===== src/rtl/arch_state_loader_if.sv =====
// rtl/arch_state_loader_if.sv - boot-image load, RAT lookup, PRF write and core start signals
interface arch_state_loader_if #(
  parameter int ADDR_WIDTH = 32,
  parameter int DATA_WIDTH = 32,
  parameter int REG_WIDTH  = 5,
  parameter int PHY_WIDTH  = 6
) ();
  logic                  init_start;
  logic [ADDR_WIDTH-1:0] init_boot_pc;
  logic                  load_valid;
  logic                  load_ready;
  logic [REG_WIDTH-1:0]  load_reg;
  logic [DATA_WIDTH-1:0] load_data;
  logic                  load_last;
  logic [REG_WIDTH-1:0]  rat_rd_idx;
  logic [PHY_WIDTH-1:0]  rat_rd_phys;
  logic                  prf_we;
  logic [PHY_WIDTH-1:0]  prf_waddr;
  logic [DATA_WIDTH-1:0] prf_wdata;
  logic                  core_hold;
  logic                  core_go;
  logic [ADDR_WIDTH-1:0] core_boot_pc;
  logic                  busy;
  logic [REG_WIDTH:0]    loaded_count;

  // Host, front RAT, PRF and core control as seen from outside the loader.
  modport master (
    output init_start, init_boot_pc, load_valid, load_reg, load_data, load_last, rat_rd_phys,
    input  load_ready, rat_rd_idx, prf_we, prf_waddr, prf_wdata,
    input  core_hold, core_go, core_boot_pc, busy, loaded_count
  );

  modport slave (
    input  init_start, init_boot_pc, load_valid, load_reg, load_data, load_last, rat_rd_phys,
    output load_ready, rat_rd_idx, prf_we, prf_waddr, prf_wdata,
    output core_hold, core_go, core_boot_pc, busy, loaded_count
  );
endinterface


===== src/rtl/arch_state_loader.sv =====
// rtl/arch_state_loader.sv - zeroes the PRF through the front RAT, loads a register image, releases the core
module arch_state_loader #(
  parameter int ADDR_WIDTH = 32,
  parameter int DATA_WIDTH = 32,
  parameter int REG_WIDTH  = 5,
  parameter int ARCH_REGS  = 32,
  parameter int PHY_WIDTH  = 6
) (
  input logic               clk,
  input logic               rst,
  arch_state_loader_if.slave bus
);

  typedef enum logic [2:0] {S_IDLE, S_CLEAR, S_ACCEPT, S_RELEASE, S_DONE} state_t;

  localparam logic [REG_WIDTH-1:0] LAST_IDX  = REG_WIDTH'(ARCH_REGS - 1);
  localparam logic [REG_WIDTH:0]   COUNT_MAX = (REG_WIDTH + 1)'(ARCH_REGS - 1);

  state_t                r_state;
  logic [REG_WIDTH-1:0]  r_counter;
  logic                  r_load_ready;
  logic                  r_prf_we;
  logic [PHY_WIDTH-1:0]  r_prf_waddr;
  logic [DATA_WIDTH-1:0] r_prf_wdata;
  logic                  r_core_hold;
  logic                  r_core_go;
  logic [ADDR_WIDTH-1:0] r_core_boot_pc;
  logic                  r_busy;
  logic [REG_WIDTH:0]    r_loaded_count;

  logic                  w_handshake;
  logic [REG_WIDTH-1:0]  w_rat_idx;

  assign w_handshake = (r_state == S_ACCEPT) && r_load_ready && bus.load_valid;

  // The RAT port is shared: the clear sweep drives it in CLEAR, the incoming beat in ACCEPT.
  always_comb begin
    w_rat_idx = '0;
    case (r_state)
      S_CLEAR:  w_rat_idx = r_counter;
      S_ACCEPT: w_rat_idx = bus.load_reg;
      default:  w_rat_idx = '0;
    endcase
  end

  always_ff @(posedge clk or posedge rst) begin
    if (rst) begin
      r_state        <= S_IDLE;
      r_counter      <= '0;
      r_load_ready   <= 1'b0;
      r_prf_we       <= 1'b0;
      r_prf_waddr    <= '0;
      r_prf_wdata    <= '0;
      r_core_hold    <= 1'b1;
      r_core_go      <= 1'b0;
      r_core_boot_pc <= '0;
      r_busy         <= 1'b0;
      r_loaded_count <= '0;
    end else begin
      r_prf_we  <= 1'b0;
      r_core_go <= 1'b0;
      case (r_state)
        S_IDLE: begin
          if (bus.init_start) begin
            r_core_boot_pc <= bus.init_boot_pc;
            r_counter      <= '0;
            r_loaded_count <= '0;
            r_busy         <= 1'b1;
            r_state        <= S_CLEAR;
          end
        end
        S_CLEAR: begin
          r_prf_we    <= 1'b1;
          r_prf_waddr <= bus.rat_rd_phys;
          r_prf_wdata <= '0;
          r_counter   <= r_counter + 1'b1;
          if (r_counter == LAST_IDX) begin
            r_load_ready <= 1'b1;
            r_state      <= S_ACCEPT;
          end
        end
        S_ACCEPT: begin
          if (w_handshake) begin
            // x0 is hardwired zero, so its beat is swallowed without a write.
            if (bus.load_reg != '0) begin
              r_prf_we    <= 1'b1;
              r_prf_waddr <= bus.rat_rd_phys;
              r_prf_wdata <= bus.load_data;
              if (r_loaded_count != COUNT_MAX)
                r_loaded_count <= r_loaded_count + 1'b1;
            end
            if (bus.load_last) begin
              r_load_ready <= 1'b0;
              r_busy       <= 1'b0;
              r_core_go    <= 1'b1;
              r_core_hold  <= 1'b0;
              r_state      <= S_RELEASE;
            end
          end
        end
        S_RELEASE: begin
          r_state <= S_DONE;
        end
        default: begin
          r_state <= S_DONE;
        end
      endcase
    end
  end

  assign bus.load_ready   = r_load_ready;
  assign bus.rat_rd_idx   = w_rat_idx;
  assign bus.prf_we       = r_prf_we;
  assign bus.prf_waddr    = r_prf_waddr;
  assign bus.prf_wdata    = r_prf_wdata;
  assign bus.core_hold    = r_core_hold;
  assign bus.core_go      = r_core_go;
  assign bus.core_boot_pc = r_core_boot_pc;
  assign bus.busy         = r_busy;
  assign bus.loaded_count = r_loaded_count;

endmodule


===== src/flat_wrapper.sv =====
// flat-port wrapper written by rule: the top's interface ports become plain ports
module arch_state_loader_flat 
#(
  parameter int ADDR_WIDTH = 32,
  parameter int DATA_WIDTH = 32,
  parameter int REG_WIDTH  = 5,
  parameter int ARCH_REGS  = 32,
  parameter int PHY_WIDTH  = 6
)
  (clk, rst, bus_init_start, bus_init_boot_pc, bus_load_valid, bus_load_reg, bus_load_data, bus_load_last, bus_rat_rd_phys, bus_load_ready, bus_rat_rd_idx, bus_prf_we, bus_prf_waddr, bus_prf_wdata, bus_core_hold, bus_core_go, bus_core_boot_pc, bus_busy, bus_loaded_count);
  arch_state_loader_if #(.ADDR_WIDTH(ADDR_WIDTH), .DATA_WIDTH(DATA_WIDTH), .REG_WIDTH(REG_WIDTH), .PHY_WIDTH(PHY_WIDTH)) bus_i ();
  input logic clk;
  input logic rst;
  input wire logic [$bits(bus_i.init_start)-1:0] bus_init_start;
  input wire logic [$bits(bus_i.init_boot_pc)-1:0] bus_init_boot_pc;
  input wire logic [$bits(bus_i.load_valid)-1:0] bus_load_valid;
  input wire logic [$bits(bus_i.load_reg)-1:0] bus_load_reg;
  input wire logic [$bits(bus_i.load_data)-1:0] bus_load_data;
  input wire logic [$bits(bus_i.load_last)-1:0] bus_load_last;
  input wire logic [$bits(bus_i.rat_rd_phys)-1:0] bus_rat_rd_phys;
  output wire logic [$bits(bus_i.load_ready)-1:0] bus_load_ready;
  output wire logic [$bits(bus_i.rat_rd_idx)-1:0] bus_rat_rd_idx;
  output wire logic [$bits(bus_i.prf_we)-1:0] bus_prf_we;
  output wire logic [$bits(bus_i.prf_waddr)-1:0] bus_prf_waddr;
  output wire logic [$bits(bus_i.prf_wdata)-1:0] bus_prf_wdata;
  output wire logic [$bits(bus_i.core_hold)-1:0] bus_core_hold;
  output wire logic [$bits(bus_i.core_go)-1:0] bus_core_go;
  output wire logic [$bits(bus_i.core_boot_pc)-1:0] bus_core_boot_pc;
  output wire logic [$bits(bus_i.busy)-1:0] bus_busy;
  output wire logic [$bits(bus_i.loaded_count)-1:0] bus_loaded_count;
  assign bus_i.init_start = bus_init_start;
  assign bus_i.init_boot_pc = bus_init_boot_pc;
  assign bus_i.load_valid = bus_load_valid;
  assign bus_i.load_reg = bus_load_reg;
  assign bus_i.load_data = bus_load_data;
  assign bus_i.load_last = bus_load_last;
  assign bus_i.rat_rd_phys = bus_rat_rd_phys;
  assign bus_load_ready = bus_i.load_ready;
  assign bus_rat_rd_idx = bus_i.rat_rd_idx;
  assign bus_prf_we = bus_i.prf_we;
  assign bus_prf_waddr = bus_i.prf_waddr;
  assign bus_prf_wdata = bus_i.prf_wdata;
  assign bus_core_hold = bus_i.core_hold;
  assign bus_core_go = bus_i.core_go;
  assign bus_core_boot_pc = bus_i.core_boot_pc;
  assign bus_busy = bus_i.busy;
  assign bus_loaded_count = bus_i.loaded_count;
  arch_state_loader #(.ADDR_WIDTH(ADDR_WIDTH), .DATA_WIDTH(DATA_WIDTH), .REG_WIDTH(REG_WIDTH), .ARCH_REGS(ARCH_REGS), .PHY_WIDTH(PHY_WIDTH)) u_core (.clk(clk), .rst(rst), .bus(bus_i));
endmodule

===== config.mk =====
export PLATFORM = ihp-sg13g2
export DESIGN_NAME = arch_state_loader_flat
export DESIGN_NICKNAME = d
export VERILOG_FILES = /design/src/rtl/arch_state_loader_if.sv /design/src/rtl/arch_state_loader.sv /design/src/flat_wrapper.sv
export SDC_FILE = /design/constraint.sdc
export NUM_CORES = 1
export LEC_CHECK = 0
export BUFFER_PORTS_ARGS = -buffer_cell sg13g2_buf_2
export CAP_MARGIN = 20
export CORE_UTILIZATION = 50
export DETAILED_ROUTE_END_ITERATION = 8
export GPL_ROUTABILITY_DRIVEN = 0
export PLACE_DENSITY = 0.84
export SETUP_SLACK_MARGIN = 0.05
export SYNTH_ARGS = -nofsm -noshare
export SYNTH_HDL_FRONTEND = slang
export SYNTH_SLANG_ARGS = --single-unit
export TNS_END_PERCENT = 10

===== constraint.sdc =====
create_clock -name clk -period 3.4 [get_ports clk]
set_input_delay 0.17 -clock clk [delete_from_list [all_inputs] [get_ports clk]]
set_output_delay 0.17 -clock clk [all_outputs]
set_load 0.01 [all_outputs]

# After elaboration in Yosys (flattened, before gate mapping)
# Cells that the tools add are included.
[totals]
reg_bits = 89
latch_bits = 0
ram_bits = 0
rom_bits = 0
input_bits = 80
n_memories = 0
[classes]
addsub = 2
n_mul = 0
n_div = 0
n_lt_le_gt_ge = 0
eq_ne = 10
shift = 0
muxes = 31
bitwise = 0
n_reduce_logical = 15
[op_table]
columns = ["op", "n"]
rows = [
  ["two-way mux 32 bit", 2],
  ["case mux 32 bit (2 select lines)", 1],
  ["two-way mux 6 bit", 6],
  ["case mux 6 bit (2 select lines)", 2],
  ["case mux 5 bit (2 select lines)", 2],
  ["two-way mux 3 bit", 4],
  ["AND reduction 4 bit", 3],
  ["two-way mux 1 bit", 9],
  ["case mux 3 bit (3 select lines)", 1],
  ["inequality test 2 bit, second input constant", 4],
  ["adder 6 x 1 -> 6 bit, second input constant", 1],
  ["inequality test 6 x 5 -> 1 bit, second input constant", 1],
  ["case mux 1 bit (2 select lines)", 3],
  ["AND reduction 3 bit", 2],
  ["nonzero test 2 bit", 3],
  ["adder 5 x 1 -> 5 bit, second input constant", 1],
  ["equality test 5 bit, second input constant", 1],
  ["two-way mux 5 bit", 1],
  ["AND reduction 5 bit", 1],
  ["nonzero test 5 bit", 1],
  ["inequality test 2 x 1 -> 1 bit, second input constant", 2],
  ["AND reduction 2 bit", 2],
  ["equality test 3 x 1 -> 1 bit, second input constant", 1],
  ["equality test 3 x 2 -> 1 bit, second input constant", 1],
  ["other kinds (2)", 3],
]

# Logic depth before layout (Yosys ltp)
[depth]
word_depth = 5
mapped_depth = 7

# Least setup slack after synthesis
# OpenSTA, ideal clock, no wires.
[synth_timing]
path_kind = "register to register"
from = "register u_core.r_load_ready, in the netlist u_core.bus.load_ready"
to = "register u_core.r_prf_waddr[0], in the netlist u_core.bus.prf_waddr[0]"
setup_time_ns = 0.122
arrival_ns = 0.821
t_required_ns = 3.278
path_slack_ns = 2.457
stages_incl_launch_ff = 6
path_buffers = 1
synth_period_minus_slack_ns = 0.943
path_cell_list = "dfrbpq_1 -> nand2_1 -> a21o_2 -> o21ai_1 -> buf_4 -> mux2_1"
[synth_via]
elab_chain_len = 4
[synth_rtl]
columns = ["element", "line", "source"]
rows = [
  ["start: declaration", "arch_state_loader.sv:21", "logic r_load_ready;"],
  ["start signal: assignment", "arch_state_loader.sv:50", "r_load_ready <= 1'b0;"],
  ["start signal: assignment", "arch_state_loader.sv:78", "r_load_ready <= 1'b1;"],
  ["start signal: assignment", "arch_state_loader.sv:93", "r_load_ready <= 1'b0;"],
  ["logical AND 1 bit (2 in a row)", "arch_state_loader.sv:34", "assign w_handshake = (r_state == S_ACCEPT) && r_load_ready && bus.load_valid;"],
  ["inequality test 2 x 1 -> 1 bit (no source line)", "n/a", ""],
  ["AND reduction 3 bit (no source line)", "n/a", ""],
  ["end signal: assignment", "arch_state_loader.sv:74", "r_prf_waddr <= bus.rat_rd_phys;"],
  ["end signal: assignment", "arch_state_loader.sv:87", "r_prf_waddr <= bus.rat_rd_phys;"],
  ["end: declaration", "arch_state_loader.sv:23", "logic [PHY_WIDTH-1:0] r_prf_waddr;"],
]
# No other way between the ends.
# A chain may end at the register's enable or synchronous reset.

# Worst setup path in the final report
[layout_timing]
from = "register u_core.r_state[0]"
to = "register u_core.r_prf_wdata[25], in the netlist u_core.bus.prf_wdata[25]"
[layout_via]
elab_chain_len = 5
elab_cells_between_ends = 9
classes_between = "eq/ne (4); mux (1); reduce/logical (4)"
[layout_rtl]
columns = ["element", "line", "source"]
rows = [
  ["start: declaration", "arch_state_loader.sv:19", "state_t r_state;"],
  ["start signal: assignment", "arch_state_loader.sv:48", "r_state <= S_IDLE;"],
  ["start signal: assignment", "arch_state_loader.sv:69", "r_state <= S_CLEAR;"],
  ["start signal: assignment", "arch_state_loader.sv:79", "r_state <= S_ACCEPT;"],
  ["equality test 3 x 2 -> 1 bit", "arch_state_loader.sv:34, arch_state_loader.sv:62", ""],
  ["logical AND 1 bit (2 in a row)", "arch_state_loader.sv:34", ""],
  ["inequality test 2 x 1 -> 1 bit (no source line)", "n/a", ""],
  ["AND reduction 3 bit (no source line)", "n/a", ""],
  ["end signal: assignment", "arch_state_loader.sv:88", "r_prf_wdata <= bus.load_data;"],
  ["end: declaration", "arch_state_loader.sv:24", "logic [DATA_WIDTH-1:0] r_prf_wdata;"],
]
# Several ways; a longest one is shown, not always the timed one.

==> results by group <==
Run status
  • Status: finished with violations
  • Failing checks: max-fanout violations

Hold path
  • Hold Crit Class: in2reg
  • HP Start: bus_load_data[8]
  • Hold Path Depth: 3
  • Worst Hold Endpoint: u_core.bus.prf_wdata[8]

Drt
  • Final ANT Viol Nets: 0
  • Drc violations: 0
  • DR vias: approximately 3400
  • WL final: around 17000 µm
  • Avg WL per Cell: 28.45 µm
  • Metal2 WL: just under 10000 µm
  • DR vias/cell: ~5.9
  • Routed wl Metal3: around 6600 µm
  • Max Used Layer: Metal4
  • Initial DRC Count: approximately 160
  • Pre-antenna DRT Iters: 4
  • Metal4 WL post-DR: ~270 µm

GRT
  • Largest net degree at the start of global routing: 17
  • First-pass GRT wire length: 24700 µm
  • Vias in the first global route: 3461
  • GRT Total Usage: 9.244%
  • Remaining global-route overflow: 0
  • Initial antenna violation count: 0

Die
  • Core footprint: about 0.014 mm²
  • Num rows: 31
  • Die X: ~150 µm
  • Die area: about 0.024 mm²
  • # IOs: 166
  • Chip height: about 150 µm
  • Starting Density: around half
  • Tap Count: 0

Power and ir drop
  • Lkg Pwr: between 300 and 400 nW
  • PD cells: roughly 340 mW/mm²
  • Pwr Total: 3.269 mW
  • Peak supply drop: about 4800 µV

Run
  • # Max-Cap Violations: 0

Clock tree
  • H-tree lvl count: 4
  • CTS tree: built
  • Worst-skew pair later-pin latency: roughly 0.34 ns
  • PostCTS Resize Cnt: 0
  • CTS buffer count: 17
  • Root Driver: buf_4
  • Clock sinks: 89
  • Clock-pin slew of the registers on the worst-case setup and hold paths: approximately 0.040 ns
  • CTS max path bufs: 2

STA
  • Setup ws final: between 1.5 and 2 ns
  • Worst slew pin tran: 0.4779 ns
  • # setup viols final: 0
  • RSZ-0062 raised after global routing: no
  • Setup TNS: 0 ns
  • Fin crit share: between 40% and 50%
  • Final Skew: roughly 0.0078 ns
  • Final hold violations: 0
  • Fin crit period: about 1.7 ns
  • Fmax: approximately 600 MHz
  • Max-fanout violation count: 1
  • Slew headroom: between 80% and 90%
  • Final Slew Violations: 0

Critical path
  • Critical Path RT: ~3.6 ns
  • Worst EP arrival: ~1.9 ns
  • Crit. End Element: flip-flop
  • R2r worst-path depth: 8
  • FF-to-FF setup slack: approximately 1.7 ns
  • FF-to-FF End: u_core.bus.prf_wdata[25]
  • Critical path class: reg2reg
  • Startpoint Class: flip-flop
  • Crit-path max FO: 8
  • RR Startpoint: u_core.r_state[0]

Logic synthesis
  • Synth Instances: 342
  • Top-count cell post-synth: dfrbpq_1
  • Area leader, netlist: dfrbpq_1
  • Synth cell count leaders: 89 x dfrbpq_1, 43 x nand2_1, 43 x nand3_1
  • Post-synth top flop: dfrbpq_1
  • Sequential share of the synthesized area: 61.59%
  • Post-Syn Nets: 422
  • Post-Synthesis Cell Area: between 0.007 and 0.008 mm²
  • Mean Syn Cell Area: 20.70 µm²
  • Cells taking the most area after synthesis: dfrbpq_1 62%, mux2_1 11%, nand3_1 5.5%
  • Top cell type's share of synthesized area: 61.59%
  • Distinct cell type count of the synthesized netlist: 31
  • FF+latch count, synth: just under 90
  • Synth warn: 1

Placement
  • Worst slack, placed: between 1.5 and 2 ns
  • Number of buffers added on ports: between 150 and 200
  • Post-DP HPWL: between 10000 and 15000 µm
  • DP Area: 0.008591 mm²
  • Placed Cells: about 530

Cells and area
  • Design Area, Final: ~0.0095 mm²
  • Area Growth Syn to Fin: 34.80%
  • Total Nets Final: 657
  • Share of cells above drive strength 1: 32.30%
  • Reg area: approximately 0.0044 mm²
  • Multi-input logic area: between 0.002 and 0.0025 mm²
  • Ant. Diodes: 0
  • Fin cells: 582
  • Fillers: just over 600
## where the power goes
group | switching [mW] | total (mW) | internal (mW)
logic | 0.350 | 0.748 | 0.397
registers | 0.111 | 1.90 | 1.79
clock network | 0.263 | 0.623 | 0.361
## critical path: stages, from the launching register on
cell and delay [ns]:
dfrbpq_1 0.23, nor2_2 0.14, and2_1 0.22, buf_1 0.20, buf_1 0.17, buf_1 0.17, buf_1 0.20, nand3_1 0.15
o21ai_1 0.07
## what timing repair did
action / in CTS / in global routing
setup buffers: 0 / 0
setup endpoints to repair: 0 / 0
hold endpoints to repair: 18 / 14
hold buffers: 18 / 14
## flip-flops by register name, indices dropped and copies added, names as in the netlist, 3 cells and up
signal                   cells
u_core.bus.core_boot_pc     32
u_core.bus.loaded_count      6
u_core.bus.prf_waddr         6
u_core.bus.prf_wdata        32
u_core.r_counter             5
u_core.r_state               3
## placed cells by master (no fill, tap or decap), types with 2 or more instances in the layout
cell type / Yosys / routed
and4_1: 2 / 2
buf_1: 7 / 42
inv_1: 14 / 21
and2_1: 3 / 3
nand3_1: 43 / 43
a21oi_1: 6 / 6
nor3_1: 3 / 3
mux2_1: 41 / 41
dfrbpq_1: 89 / 89
a22oi_1: 5 / 5
buf_2: 7 / 165
a21o_1: 5 / 5
or4_1: 2 / 2
and3_1: 3 / 3
dlygate4sd3_1: 0 / 32
a221oi_1: 2 / 2
nor2_2: 2 / 2
nand4_1: 3 / 3
nand2_1: 43 / 43
buf_8: 5 / 16
o21ai_1: 38 / 38
nor2_1: 6 / 6
## logic make-up after synthesis
kind of cell | Yosys count | share of synthesized area [%]
simple gates | 117 | 14.61
buf+inv | 37 | 5.177
mux | 41 | 10.51
flops | 89 | 61.59
xor+xnor | 1 | 0.2050
compound gates | 57 | 7.917
## worst max path at each step
stage	end	start	slack (ns)	cells past startpoint
3_5_place_dp	u_core.bus.core_boot_pc[19]	u_core.r_state[0]	1.78	6
6_report	u_core.bus.prf_wdata[25]	u_core.r_state[0]	1.73	8
2_1_floorplan	u_core.bus.busy	rst	1.48	1
5_1_grt	u_core.bus.prf_wdata[24]	u_core.r_state[0]	1.61	8
4_1_cts	u_core.bus.prf_wdata[25]	u_core.r_state[0]	1.76	8
3_3_place_gp	u_core.bus.core_boot_pc[11]	u_core.r_state[0]	1.89	6
## per-layer routing
metal,vias to the layer above,track usage (%)
Metal5,-,0
Metal1,1741,-
Metal2,1593,25.44
Metal4,0,0
Metal3,72,13.05
## area by class of cell
type | instances | share of cell area [%]
Clock inverter | 7 | 0.3992
Sequential cell | 89 | 45.68
Timing Repair Buffer | 239 | 24.35
Multi-Input combinational cell | 216 | 24.66
Clock buffer | 17 | 4.106
Inverter | 14 | 0.7985
## through the flow
| stage | util (%) | hold slack (ns) |
|---|---|---|
| after detailed placement | 61.84 | 0.2870 |
| final | 68.70 | 0.01433 |
| after global placement | 61.84 | 0.2754 |
| after CTS | 67.05 | 0.0005365 |
| after global routing | 68.70 | 0.0009419 |
| after floorplan | - | 0.2688 |
Note: power is estimated with default switching activity, not from simulation.
